<file path="src/rtl/preemption_arbiter_pkg.sv">
// Shared codes for the preemption arbiter: priority sides, phase and light-state
// codes from phase_controller, and the arbiter state encoding.
`timescale 1ns/1ps
package preemption_arbiter_pkg;

  typedef logic [1:0] side_t;

  localparam side_t NO_PRIORITY = 2'd0;
  localparam side_t EAST        = 2'd1;
  localparam side_t WEST        = 2'd2;

  localparam logic [1:0] PHASE_1       = 2'd0;
  localparam logic [1:0] PHASE_2       = 2'd1;
  localparam logic [1:0] EAST_PRIORITY = 2'd2;
  localparam logic [1:0] WEST_PRIORITY = 2'd3;

  localparam logic [3:0] PHASE_1_GREEN   = 4'd0;
  localparam logic [3:0] PHASE_1_YELLOW  = 4'd1;
  localparam logic [3:0] PHASE_1_RED     = 4'd2;
  localparam logic [3:0] PHASE_2_GREEN   = 4'd3;
  localparam logic [3:0] PHASE_2_YELLOW  = 4'd4;
  localparam logic [3:0] PHASE_2_RED     = 4'd5;
  localparam logic [3:0] PRIORITY_GREEN  = 4'd6;
  localparam logic [3:0] PRIORITY_YELLOW = 4'd7;

  localparam logic [1:0] ARB_IDLE    = 2'd0;
  localparam logic [1:0] ARB_OFFER   = 2'd1;
  localparam logic [1:0] ARB_SERVE   = 2'd2;
  localparam logic [1:0] ARB_LOCKOUT = 2'd3;

  function automatic side_t other_side(input side_t side);
    return (side == EAST) ? WEST : EAST;
  endfunction

endpackage

</file>
<file path="src/rtl/preemption_arbiter_req_debouncer.sv">
// Debounces one raw preemption detector and latches a single pending request
// per assertion; the request stays pending until the arbiter clears it.
`timescale 1ns/1ps
module req_debouncer #(
  parameter int DEBOUNCE_CYCLES = 4,
  parameter int CNT_W           = 8
) (
  input  logic clk,
  input  logic rst,
  input  logic req,
  input  logic clear,
  output logic pending
);

  localparam logic [CNT_W-1:0] TARGET = CNT_W'(DEBOUNCE_CYCLES);

  logic [CNT_W-1:0] cnt_q, cnt_d;
  logic             armed_q, armed_d;
  logic             pending_q, pending_d;

  // The count saturates at TARGET; armed makes a long assertion latch only once.
  // A fresh latch wins over a clear arriving on the same cycle.
  always_comb begin
    cnt_d     = cnt_q;
    armed_d   = armed_q;
    pending_d = pending_q;
    if (clear) pending_d = 1'b0;
    if (!req) begin
      cnt_d   = '0;
      armed_d = 1'b1;
    end else begin
      if (cnt_q < TARGET) cnt_d = cnt_q + CNT_W'(1);
      if (cnt_d == TARGET && armed_q) begin
        pending_d = 1'b1;
        armed_d   = 1'b0;
      end
    end
  end

  always_ff @(posedge clk or posedge rst) begin
    if (rst) begin
      cnt_q     <= '0;
      armed_q   <= 1'b1;
      pending_q <= 1'b0;
    end else begin
      cnt_q     <= cnt_d;
      armed_q   <= armed_d;
      pending_q <= pending_d;
    end
  end

  assign pending = pending_q;

endmodule

</file>
<file path="src/rtl/preemption_arbiter.sv">
// East/west emergency-preemption arbiter feeding phase_controller's priority input.
// The priority output is named priority_sel because "priority" is an SV keyword.
`timescale 1ns/1ps
module preemption_arbiter
  import preemption_arbiter_pkg::*;
#(
  parameter int DEBOUNCE_CYCLES = 4,
  parameter int LOCKOUT_CYCLES  = 16,
  parameter int CNT_W           = 8
) (
  input  logic       clk,
  input  logic       rst,
  input  logic       req_east,
  input  logic       req_west,
  input  logic [3:0] light_state,
  input  logic [1:0] current_phase,
  output logic [1:0] priority_sel,
  output logic       pending_east,
  output logic       pending_west,
  output logic       served_pulse
);

  localparam logic [CNT_W-1:0] LOCK_INIT =
    (LOCKOUT_CYCLES > 0) ? CNT_W'(LOCKOUT_CYCLES - 1) : '0;

  logic [1:0]       state_q, state_d;
  side_t            offer_side_q, offer_side_d;
  side_t            last_served_q, last_served_d;
  side_t            priority_q, priority_d;
  logic             served_q, served_d;
  logic [CNT_W-1:0] lock_q, lock_d;
  logic             clear_east, clear_west;
  logic             pend_e, pend_w;
  side_t            pick_side;
  logic             offer_taken;

  req_debouncer #(.DEBOUNCE_CYCLES(DEBOUNCE_CYCLES), .CNT_W(CNT_W)) u_deb_east (
    .clk(clk), .rst(rst), .req(req_east), .clear(clear_east), .pending(pend_e)
  );

  req_debouncer #(.DEBOUNCE_CYCLES(DEBOUNCE_CYCLES), .CNT_W(CNT_W)) u_deb_west (
    .clk(clk), .rst(rst), .req(req_west), .clear(clear_west), .pending(pend_w)
  );

  // On a tie the side that was not served last wins, so both sides alternate.
  always_comb begin
    pick_side = WEST;
    if (pend_e && pend_w) pick_side = other_side(last_served_q);
    else if (pend_e)      pick_side = EAST;
  end

  assign offer_taken = ((offer_side_q == EAST) && (current_phase == EAST_PRIORITY)) ||
                       ((offer_side_q == WEST) && (current_phase == WEST_PRIORITY));

  always_comb begin
    state_d       = state_q;
    offer_side_d  = offer_side_q;
    last_served_d = last_served_q;
    priority_d    = priority_q;
    served_d      = 1'b0;
    lock_d        = lock_q;
    clear_east    = 1'b0;
    clear_west    = 1'b0;
    case (state_q)
      ARB_IDLE: begin
        if ((pend_e || pend_w) && (light_state != PHASE_2_YELLOW)) begin
          offer_side_d = pick_side;
          priority_d   = pick_side;
          state_d      = ARB_OFFER;
        end
      end
      ARB_OFFER: begin
        // Any phase other than the offered side's priority phase is ignored.
        if (offer_taken) begin
          clear_east    = (offer_side_q == EAST);
          clear_west    = (offer_side_q == WEST);
          last_served_d = offer_side_q;
          served_d      = 1'b1;
          priority_d    = NO_PRIORITY;
          state_d       = ARB_SERVE;
        end
      end
      ARB_SERVE: begin
        if (current_phase == PHASE_1) begin
          if (LOCKOUT_CYCLES == 0) begin
            state_d = ARB_IDLE;
          end else begin
            lock_d  = LOCK_INIT;
            state_d = ARB_LOCKOUT;
          end
        end
      end
      ARB_LOCKOUT: begin
        if (lock_q == '0) state_d = ARB_IDLE;
        else              lock_d  = lock_q - CNT_W'(1);
      end
      default: state_d = ARB_IDLE;
    endcase
  end

  always_ff @(posedge clk or posedge rst) begin
    if (rst) begin
      state_q       <= ARB_IDLE;
      offer_side_q  <= NO_PRIORITY;
      last_served_q <= WEST;
      priority_q    <= NO_PRIORITY;
      served_q      <= 1'b0;
      lock_q        <= '0;
    end else begin
      state_q       <= state_d;
      offer_side_q  <= offer_side_d;
      last_served_q <= last_served_d;
      priority_q    <= priority_d;
      served_q      <= served_d;
      lock_q        <= lock_d;
    end
  end

  assign priority_sel = priority_q;
  assign pending_east = pend_e;
  assign pending_west = pend_w;
  assign served_pulse = served_q;

endmodule

</file>
<file path="config.mk">
export PLATFORM = asap7
export DESIGN_NAME = preemption_arbiter
export DESIGN_NICKNAME = d
export VERILOG_FILES = /design/src/rtl/preemption_arbiter_pkg.sv /design/src/rtl/preemption_arbiter_req_debouncer.sv /design/src/rtl/preemption_arbiter.sv
export SDC_FILE = /design/constraint.sdc
export NUM_CORES = 1
export LEC_CHECK = 0
export ABC_AREA = 1
export BUFFER_PORTS_ARGS = -buffer_cell BUFx2_ASAP7_75t_R
export CORE_MARGIN = 2.5
export CORE_UTILIZATION = 42
export CORNER = BC
export DETAILED_ROUTE_END_ITERATION = 7
export PLACE_DENSITY = 0.59
export SETUP_SLACK_MARGIN = 30.0
export SLEW_MARGIN = 10
export SYNTH_ARGS = -nofsm -noshare
export SYNTH_HDL_FRONTEND = slang
export SYNTH_HIERARCHICAL = 1
export SYNTH_MINIMUM_KEEP_SIZE = 0
export SYNTH_SLANG_ARGS = --single-unit
</file>
<file path="constraint.sdc">
# times in ps, capacitances in fF
create_clock -name clk -period 440 [get_ports clk]
set_clock_uncertainty 5 [all_clocks]
set_input_delay 22 -clock clk [delete_from_list [all_inputs] [get_ports clk]]
set_output_delay 22 -clock clk [all_outputs]
set_load 5 [all_outputs]
</file>
# --- Word level (Yosys, flattened, before mapping) ---
# Cells that the tools add are included.
totals:
  regBits: 37
  wordCells: 89
  out_inout_bits: 5
  in_bits: 10
op_classes:
  n_reduce_logical: 18
  n_eq_ne: 18
  n_mux: 36
  n_addsub: 3
  magnitude_cmp: 2
op_table:
  columns: ["op", "count"]
  rows:
  - ["$mux 8", 8]
  - ["$mux 2", 9]
  - ["$add 8x1->8 const B", 2]
  - ["$eq 8x3->1 const B", 2]
  - ["$lt 8x3->1 const B", 2]
  - ["$mux 1", 16]
  - ["$pmux 8 s2", 1]
  - ["$eq 2x2->1 const B", 5]
  - ["$ne 2x2->1 const B", 5]
  - ["$logic_not 8->1", 1]
  - ["$pmux 2 s4", 1]
  - ["$sub 8x1->8 const B", 1]
  - ["$eq 2x1->1 const B", 3]
  - ["$logic_and 1x1->1", 6]
  - ["$reduce_and 3->1", 2]
  - ["$logic_not 2->1", 2]
  - ["$ne 2x1->1 const B", 2]
  - ["$ne 4x3->1 const B", 1]
  - ["$pmux 2 s2", 1]
  - ["$reduce_and 2->1", 2]
  - ["$reduce_and 4->1", 1]
  - ["$reduce_bool 2->1", 2]
  - ["$logic_or 1x1->1", 2]

# --- Longest topological paths before layout ---
# Gate-level depths: netlist of the first run.
depth:
  depth_word: 8
  depth_mapped: 7
  mapped_depth_nobuf: 7

# --- Modules after synthesis ---
# The synthesis of the first run kept the hierarchy.
by_module_without_submodules:
  columns: ["module", "area_each_um2", "n_inst", "cells_each", "seq_area_each_um2"]
  rows:
  - ["req_debouncer", 8.573, 2, 57, 3.791]
  - ["preemption_arbiter", 16.359, 1, 124, 6.444]

# --- Worst setup path before layout of the first run ---
# Ideal clock, no wire load.
synth_path:
  kind: "register -> register"
  startpoint: "reg lock_q[0]"
  endpoint: "reg lock_q[4]"
  arrival_ps: 170.6
  t_required_ps: 428.5
  n_path_buf: 0
  path_slack_ps: 257.9
  period_less_slack_ps: 182.1
  setup_time_ps: 6.5
  path_stages_with_launch: 7
  path_cell_list: "DFFASRHQNx1 NAND2x2 NOR2x2 AOI21x1 NOR2x2 INVx3 OAI21x1"
synth_via:
  elab_chain_cells: 3
  word_cells_on_any_way: 6
  cone_classes: "1 x add/sub; 1 x eq/ne; 2 x mux; 2 x reduce/logical"
synth_rtl:
  columns: ["item", "line_no", "rtl"]
  rows:
  - ["from (decl)", "preemption_arbiter.sv:31", "logic [CNT_W-1:0] lock_q, lock_d;"]
  - ["from (signal assigned)", "preemption_arbiter.sv:115", "lock_q <= lock_d;"]
  - ["$sub 8x1->8 / $logic_not 8->1 (equally long branches)", "preemption_arbiter.sv:95, preemption_arbiter.sv:94", null]
  - ["$mux 8 / $ne 2x2->1 (equally long branches)", null, null]
  - ["$pmux 8 s2 / $reduce_and 3->1 (equally long branches)", null, null]
# Parallel ways exist; a longest one is shown, timed or not. The select of a mux whose other input is x is not followed.
# A chain may end at the register's enable or synchronous reset.

# --- Worst setup path in the final report of the first run ---
layout_path:
  startpoint: "reg state_q[0]"
  endpoint: "reg lock_q[4]"
layout_via:
  elab_chain_cells: 3
  word_cells_on_any_way: 7
  cone_classes: "4 x eq/ne; 1 x mux; 2 x reduce/logical"
layout_rtl:
  columns: ["item", "line_no", "rtl"]
  rows:
  - ["from (decl)", "preemption_arbiter.sv:26", "logic [1:0] state_q, state_d;"]
  - ["from (signal assigned)", "preemption_arbiter.sv:110", "state_q <= state_d;"]
  - ["$eq 2x2->1", "preemption_arbiter.sv:64", "case (state_q)"]
  - ["$ne 2x2->1 (no line) / $reduce_bool 2->1 (equally long branches)", null, null]
  - ["$reduce_and 3->1 (no line)", null, null]
# Parallel ways exist; a longest one is shown, timed or not.

==> results of run 1 <==
==> power by group through the flow <==
stage               clock network [mW]  logic, mW  registers [mW]
detailed placement                   0      0.268           0.192
global route                    0.0929      0.282           0.192
global placement                     0      0.267           0.192
finish                          0.0872      0.266           0.188
CTS                             0.0889      0.269           0.189
floorplan                            0      0.249           0.185
==> final timing paths <==
| path | start | to | slack [ps] | cells after the start |
|---|---|---|---|---|
| setup / recovery | state_q[0]$_DFFE_PP0P_ | lock_q[4]$_DFFE_PP0P_ | 243 | 6 |
| min in group clk | req_west | u_deb_west/pending$_DFF_PP0_ | 5 | 4 |
| hold / removal | rst | u_deb_west/cnt_q[7]$_DFF_PP0_ | 2 | 3 |
| setup reg to reg | state_q[0]$_DFFE_PP0P_ | lock_q[4]$_DFFE_PP0P_ | 243 | 6 |
| max in group asynchronous | rst | last_served_q[1]$_DFFE_PP1P_ | 371 | 3 |
| hold reg to reg | lock_q[7]$_DFFE_PP0P_ | lock_q[7]$_DFFE_PP0P_ | 34 | 1 |
==> layout make-up <==
type / instances / share of cell area
inverter: 40 / 0.04703
clock inverter: 1 / 0.002634
tie: 37 / 0.04176
multi-input combinational: 156 / 0.4466
clock buffer: 7 / 0.01994
tap: 64 / 0.04816
sequential: 37 / 0.3619
timing repair buffer: 17 / 0.03198
==> timing repair <==
| item | 4_1_cts | 5_1_grt |
|---|---|---|
| hold buffers | 3 | 0 |
| gates resized for setup | 0 | 0 |
| hold endpoints to repair | 24 | 0 |
| setup buffers | 0 | 0 |
==> worst min-delay path, delay by kind of cell <==
family | cells | cell delay, ps
buffers and inverters | 3 | 51
==> cells by family (layout without fill, tap and decap cells) <==
group                     count (synthesis)  in the layout  synth area share
xor gates and xnor gates                  9              9           0.04308
AOI/OAI and AO/OA                        43             43            0.1453
buffers and inverters                    42             65           0.06092
and+or+nand+nor                         104            104            0.3281
DFF                                      37             37            0.4186
other                                     3             37          0.003916
==> synthesized netlist by cell type, drive strengths merged <==
cell	n
NOR2	43
XNOR2	5
DFFASRHQN	37
INV	40
NAND3	6
OAI21	20
NOR3	5
AND3	2
AND4	1
AOI21	18
BUF	2
XOR2	4
AO21	5
TIEHI	3
OR2	5
NAND2	37
AND2	5
==> metrics by stage <==
stage	cell area (um^2)	power [mW]	hold WS (ps)	instances
floorplan	34.99	0.4335	15.55	272
global placement	37.66	0.4598	34.17	348
detailed placement	37.66	0.4600	34.23	348
CTS	38.75	0.5466	1.580	359
global route	38.75	0.5660	0.3458	359
finish	38.75	0.5420	2.268	359
==> registers in the layout, summed over array words and instances, names as in the netlist, 2 cells and up <==
register and cells:
lock_q 8, u_deb_east/cnt_q 8, u_deb_west/cnt_q 8, last_served_q 2, offer_side_q 2, priority_sel 2
state_q 2
==> routing by layer <==
metal  up-vias  share of wire
M1         799              -
M2        1078           0.41
M3          43           0.50
M4          17          0.042
M5           0          0.042
M6           0              0
M7           -              0
==> results.md, run 1 <==
Floorplanning:
- The die width is ~14 um.
- The height of the die is 13.93 um.
- Pin placement for this block handled 15 I/O pins.
- The starting density of the core is 0.4379.
- The standard cell core area is approximately 77 um^2.
- The die covers 194.1 um^2.
- The number of placement rows is 32.

Synth:
- The cell count after synthesis came out at 238.
- The Yosys step of the flow raised 34 warnings.
- Synthesis inferred 37 register bits.
- The top cell type's share of synthesized area is 0.4186.
- The synthesized netlist occupies a cell area of 33.51 um^2.
- Each instance of the synthesized netlist takes up on average 0.1408 um^2.
- Yosys attributes the largest share of cell area to DFFASRHQNx1_ASAP7_75t_R, NOR2x1_ASAP7_75t_R, NAND2x1_ASAP7_75t_R.
- The number of distinct library cell variants in the gate-level netlist after synthesis is 23.
- The share of the Yosys chip area taken by registers is 0.4186.
- The post-synthesis cell type with the largest combined area is DFFASRHQNx1_ASAP7_75t_R.

Placed design:
- Routability-driven placement finished with a final weighted congestion of 0.5215.
- OpenSTA, run right after detailed placement, puts the worst setup slack at approximately 250 ps.
- After legalization and detailed placement, the total HPWL measured 387.3 um.
- The count of buffers added on input and output ports is 14.

Finish:
- The area of combinational cells with multiple inputs is 17.31 um^2.
- The commonest non-fill, non-tap cell in the layout is NOR2x1_ASAP7_75t_R.
- The final cell utilization of the core is 0.5065.
- The antenna diode count is 0.
- The ratio of cells with drive above 1 in the final layout is 0.2169.
- The library cells used most frequently in the layout, excluding fill and tap cells, are NOR2x1_ASAP7_75t_R, DFFASRHQNx1_ASAP7_75t_R, TIEHIx1_ASAP7_75t_R, INVx1_ASAP7_75t_R, NAND2x1_ASAP7_75t_R.
- The area added between synthesis and finish is 15.67%.
- The register area is between 10 and 15 um^2.
- The filler cells instantiated in the layout total roughly 430.
- The final layout net count is 304.

Worst setup path:
- Along the worst path, the maximum fanout reaches 8.
- By startpoint and endpoint, the worst setup path is classified as reg -> reg.
- The worst setup path is captured at a flop.
- The largest individual stage delay along the critical path comes from the cell DFFASRHQNx1_ASAP7_75t_R.
- The largest single stage delay on the critical path is 67 ps.
- The family of cells with the greatest summed delay on the critical path is flip-flops.
- Walking the worst path, the cells encountered are NOR2x2 > INVx2 > AOI21x1 > NOR2x2 > INVx3 > OAI21x1.
- STA classifies the critical path startpoint as a flop.
- The number of buffer and inverter stages on the critical path is 2.
- At the worst endpoint, the arrival time is 227 ps.
- The cell with the most instances on the worst path is NOR2x2_ASAP7_75t_R.
- For the worst setup path, the data required time is ~470 ps.

Timing:
- Setup violations remaining at the end of the flow were counted as 0.
- The worst slew slack as a fraction of its limit is 0.6627.
- Static timing analysis puts the maximum clock frequency at ~5100 MHz.
- Counting I/O delays and the setup requirement, the final critical path takes 196.8 ps.
- The max-slew violation count is 0.
- The count of endpoints failing hold in the final timing report came to 0.
- At the pin with the least slew margin, the transition time is 107.9 ps.
- Setup slack closes at approximately 240 ps.
- Setup repair after global routing left no endpoint under its margin.
- The post-route setup TNS is 0 ps.
- In the finished design, the share of the clock period the worst path needs comes to 0.4473.

GRT:
- The total overflow left after global routing is 0.
- The pin count of the biggest net entering global routing is 18.
- The M3 capacity usage during global routing is 0.06394.
- The via count of the first global-routing pass is 1839.
- For this run, global-route usage on M2 was measured as 0.07015.
- The layer flagged by global routing as most heavily used is M2.
- The overall fraction of global-route tracks in use is 0.03218.
- In the global route stage, M4 resource usage came out at 0.01139.
- The first global-routing pass estimated approximately 840 um of wire.

Route:
- The detailed router put a total of 193 um of wire on M2.
- The wire length on M4 is 20 um.
- The number of remaining DRC errors is 0.
- The wire length after detailed routing is 473 um.
- For this block, the initial DRC count from the detailed router was 28.
- Once detail routing completed, the nets flagged for antenna violations numbered 0.
- The routed layout has 1937 vias.
- The per-cell routed wire length is 1.318 um.
- The first-pass iteration count of the detailed router is 2.
- The detailed-route vias per instance is 5.396.
- In the detailed route, the total length drawn on M3 is 238 um.

Power:
- The clock network fraction of design power is 0.161.
- Internal power comes to 0.2929 mW.
- VDD sags by at most roughly 2.7 mV.
- The fraction of power spent switching nets is 0.4595.
- The areal power density over the cells is between 10000 and 15000 nW/um^2.
- The standby leakage power is 18.30 nW.
- The relative contribution of sequential cells to total power is 0.348.
- For this design the total switching power over the nets is around 0.25 mW.
- The share of total power dissipated in combinational logic is 0.491.

Flow run:
- The tool flagged a number of max-cap violations equal to 0.

Clocking:
- The worst-skew pair later-pin latency is 39 ps.
- The clock net in this run drives a total of 37 sinks.
- The number of levels the H-tree was split into is 2.
- The TritonCTS buffer count is 5.
- The longest clock path from root to sink contains 2 buffers.
- In this run the clock root is driven by a BUFx2_ASAP7_75t_R.
- The TritonCTS clock tree is built.
- After clock tree synthesis, the clock-pin slew on the worst setup and hold paths is 26 ps.

Hold path:
- The class of the tightest hold or removal check is in -> async.

Status:
- The flow ran to the end, and the final reports show no timing, DRC or antenna violations.
(Power assumes the default switching activity.)
==> run 2, diff against run 1 <==
==> constraint.sdc (replaced) <==
# times in ps, capacitances in fF
create_clock -name clk -period 190 [get_ports clk]
set_clock_uncertainty 5 [all_clocks]
set_input_delay 9.5 -clock clk [delete_from_list [all_inputs] [get_ports clk]]
set_output_delay 9.5 -clock clk [all_outputs]
set_load 5 [all_outputs]
==> results.md, run 2 (synthesized netlist as in run 1, its figures left out) <==
Status:
- The run finished with clean final reports.

Worst setup path:
- Data on the critical path arrives at its endpoint at ~180 ps.
- The kind of critical path is reg -> reg.
- STA classifies the critical path startpoint as a flop.
- Data on the critical path is required at its endpoint by ~220 ps.
- The setup slack of the most critical reg-to-reg path is 31 ps.
- In this run the critical register-to-register path is captured at u_deb_west/pending$_DFF_PP0_.
- The capturing element type of the critical path is a flop.
- Measured in cells, the most critical reg-to-reg path has a length of 5.
- The worst-path maximum fanout is 5.
- The worst register-to-register path begins at u_deb_west/cnt_q[7]$_DFF_PP0_.

Timing:
- Adding up every negative setup slack in the final design gives 0 ps.
- Setup repair after global routing could not meet its margin everywhere.
- The max-slew violation count is 0.
- The worst slew slack as a fraction of its limit is 0.7749.
- Setup violations remaining at the end of the flow were counted as 0.
- For the pin with the worst max-slew slack, the measured transition is 72.03 ps.
- The smallest clock period supported by the final layout is computed as approximately 160 ps.
- Static timing analysis puts the maximum clock frequency at approximately 6300 MHz.
- Dividing the final minimum period by the clock period gives 0.8374.
- Across all setup checks in the final design, the least slack found is 30.89 ps.
- The count of endpoints failing hold in the final timing report is 0.

Finish:
- The final layout net count is 353.
- Leaving out fill and tap cells, the most frequent cells in the layout are BUFx3_ASAP7_75t_R, NOR2x1_ASAP7_75t_R, DFFASRHQNx1_ASAP7_75t_R, TIEHIx1_ASAP7_75t_R, INVx1_ASAP7_75t_R.
- Fill cells in the final layout number 433.
- The ratio of cells with drive above 1 in the final layout is 0.3488.
- The sequential cells in the finished layout cover a total of 14.03 um^2.
- The area of combinational cells with multiple inputs is 17.42 um^2.
- The area added between synthesis and finish is 28.46%.
- Excluding fillers, the count of instances in the completed layout stands at 408.
- The largest registers in the layout are lock_q (8), u_deb_east/cnt_q (8), u_deb_west/cnt_q (8).
- The antenna diode count is 0.
- The commonest non-fill, non-tap cell in the layout is BUFx3_ASAP7_75t_R.

Placed design:
- Including well taps, the total number of placed cells is 356.
- Timing analysis after detailed placement gives a worst setup slack of about 21 ps.
- Summed over all nets, the half-perimeter wirelength after detailed placement is 398.2 um.
- The count of buffers added on input and output ports is 14.
- The placer's final routability congestion estimate is ~0.5.

Route:
- The wire length after detailed routing is 526 um.
- Once detail routing completed, the nets flagged for antenna violations numbered 0.
- Across all layers, the routed design uses approximately 2.1k vias.
- The per-cell routed wire length is 1.289 um.
- The number of remaining DRC errors is 0.
- Before antenna repair, the detailed router went through 2 iterations.
- The detailed router's first-iteration violation count is 50.
- Dividing the detail-routed via count by the number of cells gives 5.235.

Clocking:
- The TritonCTS buffer count is 5.
- The CTS clock-pin slew for the worst setup and hold paths is 30 ps.
- The root cell of the clock tree is BUFx2_ASAP7_75t_R.
- Clock latency on the worst-skew pair, taken at its later pin, is around 40 ps.
- The clock net sink count is 37.
- The deepest clock path buffer count is 2.
- TritonCTS built the clock tree.
- The number of levels the H-tree was split into is 2.

Power:
- The share of total power dissipated in sequential elements is 0.294.
- In this run the static leakage power is 23.26 nW.
- Of the total power, combinational logic draws 0.593.
- Of the total power, the share spent switching nets is 0.4558.
- The internal power contribution is between 0.7 and 0.8 mW.
- Of the total power, the clock network draws 0.113.
- IR analysis of the VDD net gives a maximum drop of 8.469 mV.
- The overall power consumption is between 1 and 1.5 mW.
- In this run the power density over the cells is around 32000 nW/um^2.
- In this run the power spent charging and discharging nets is 0.6302 mW.

Hold path:
- The worst hold endpoint is priority_sel[0]$_DFFE_PP0P_.
- The startpoint of the worst hold path is light_state[0].
- The class of the tightest hold or removal check is in -> reg.
- Along the worst hold path, the cell count comes to 6.

Floorplanning:
- The die is 13.93 um tall.
- The die is 13.93 um wide.
- For this configuration, the core starts out at a cell density of 0.4379.
- The floorplan has 32 rows.
- The full die area is 194.1 um^2.
- The number of top-level pins is 15.
- The standard cell core area is 76.52 um^2.

GRT:
- The remaining global-route overflow is 0.
- The pin count of the biggest net entering global routing is 18.
- The overall fraction of global-route tracks in use is 0.03450.
- The via count of the first global-routing pass was 2114.
- The global-route wire length before repair is 901 um.

Flow run:
- The max capacitance violation total is 0.
run 2: cell types whose count changed in the layout (fill, tap and decap cells not counted), moves of 3 or more:
cell                previous run  this run
BUFx3_ASAP7_75t_R              0        38
BUFx2_ASAP7_75t_R             22        30
INVx1_ASAP7_75t_R             36        31
INVx2_ASAP7_75t_R              3         7
BUFx6f_ASAP7_75t_R             0         3
INVx3_ASAP7_75t_R              1         4
run 2: power groups by stage:
stage          Clock [mW]  Combinational (mW)  Sequential (mW)
2_1_floorplan           0               0.579            0.432
3_3_place_gp            0               0.688            0.429
3_5_place_dp            0               0.688            0.430
4_1_cts             0.161               0.755            0.409
5_1_grt             0.168               0.861            0.413
6_report            0.157               0.819            0.407
run 2: worst max-delay path by stage:
stage	startpoint	to	slack [ps]	cells after the start
global placement	offer_side_q[0]$_DFFE_PP0P_	u_deb_east/pending$_DFF_PP0_	21	7
finish	u_deb_west/cnt_q[7]$_DFF_PP0_	u_deb_west/pending$_DFF_PP0_	31	5
floorplan	lock_q[0]$_DFFE_PP0P_	lock_q[4]$_DFFE_PP0P_	9	6
detailed placement	offer_side_q[0]$_DFFE_PP0P_	u_deb_east/pending$_DFF_PP0_	21	7
CTS	lock_q[1]$_DFFE_PP0P_	lock_q[6]$_DFFE_PP0P_	30	6
global route	lock_q[1]$_DFFE_PP0P_	lock_q[6]$_DFFE_PP0P_	26	6
run 2: layout make-up:
class	count	share of cell area
well taps	64	0.04336
inverters	40	0.04438
flip-flops and latches	37	0.3259
multi-input cells	156	0.4048
tie cells	37	0.03760
clock inverters	3	0.005759
clock buffers	5	0.008469
repair buffers	66	0.1297
run 2: per-layer routing:
layer	global-route usage	wire length, um	vias up
M3	0.07086	275	60
M5	0.01098	18	0
M4	0.01363	29	13
M7	0	0	-
M1	-	-	897
M6	0	0	0
M2	0.07162	203	1166
run 2: timing repair:
action / 4_1_cts / 5_1_grt
setup buffers: 20 / 13
gates resized for setup: 2 / 3
pin swaps: 3 / 17
hold buffers: 11 / 0
endpoints found under the hold margin: 57 / 0
setup endpoints to repair: 14 / 13
run 2: through the flow:
| step | utilization | cell area (um^2) | hold WS (ps) |
|---|---|---|---|
| CTS | 0.5465 | 41.82 | 0.8185 |
| detailed placement | 0.5021 | 38.42 | 22.39 |
| floorplan | - | 35.05 | 3.046 |
| finish | 0.5625 | 43.04 | 1.740 |
| global placement | 0.5021 | 38.42 | 22.50 |
| global route | 0.5625 | 43.04 | 0.5810 |
run 2: critical path, stage by stage, from the launching register on:
cell,delay [ps]
DFFASRHQNx1_ASAP7_75t_R,54
NAND2x2_ASAP7_75t_R,22
NOR3x2_ASAP7_75t_R,19
XOR2x2_ASAP7_75t_R,31
NAND2x1_ASAP7_75t_R,8
OAI21x1_ASAP7_75t_R,9
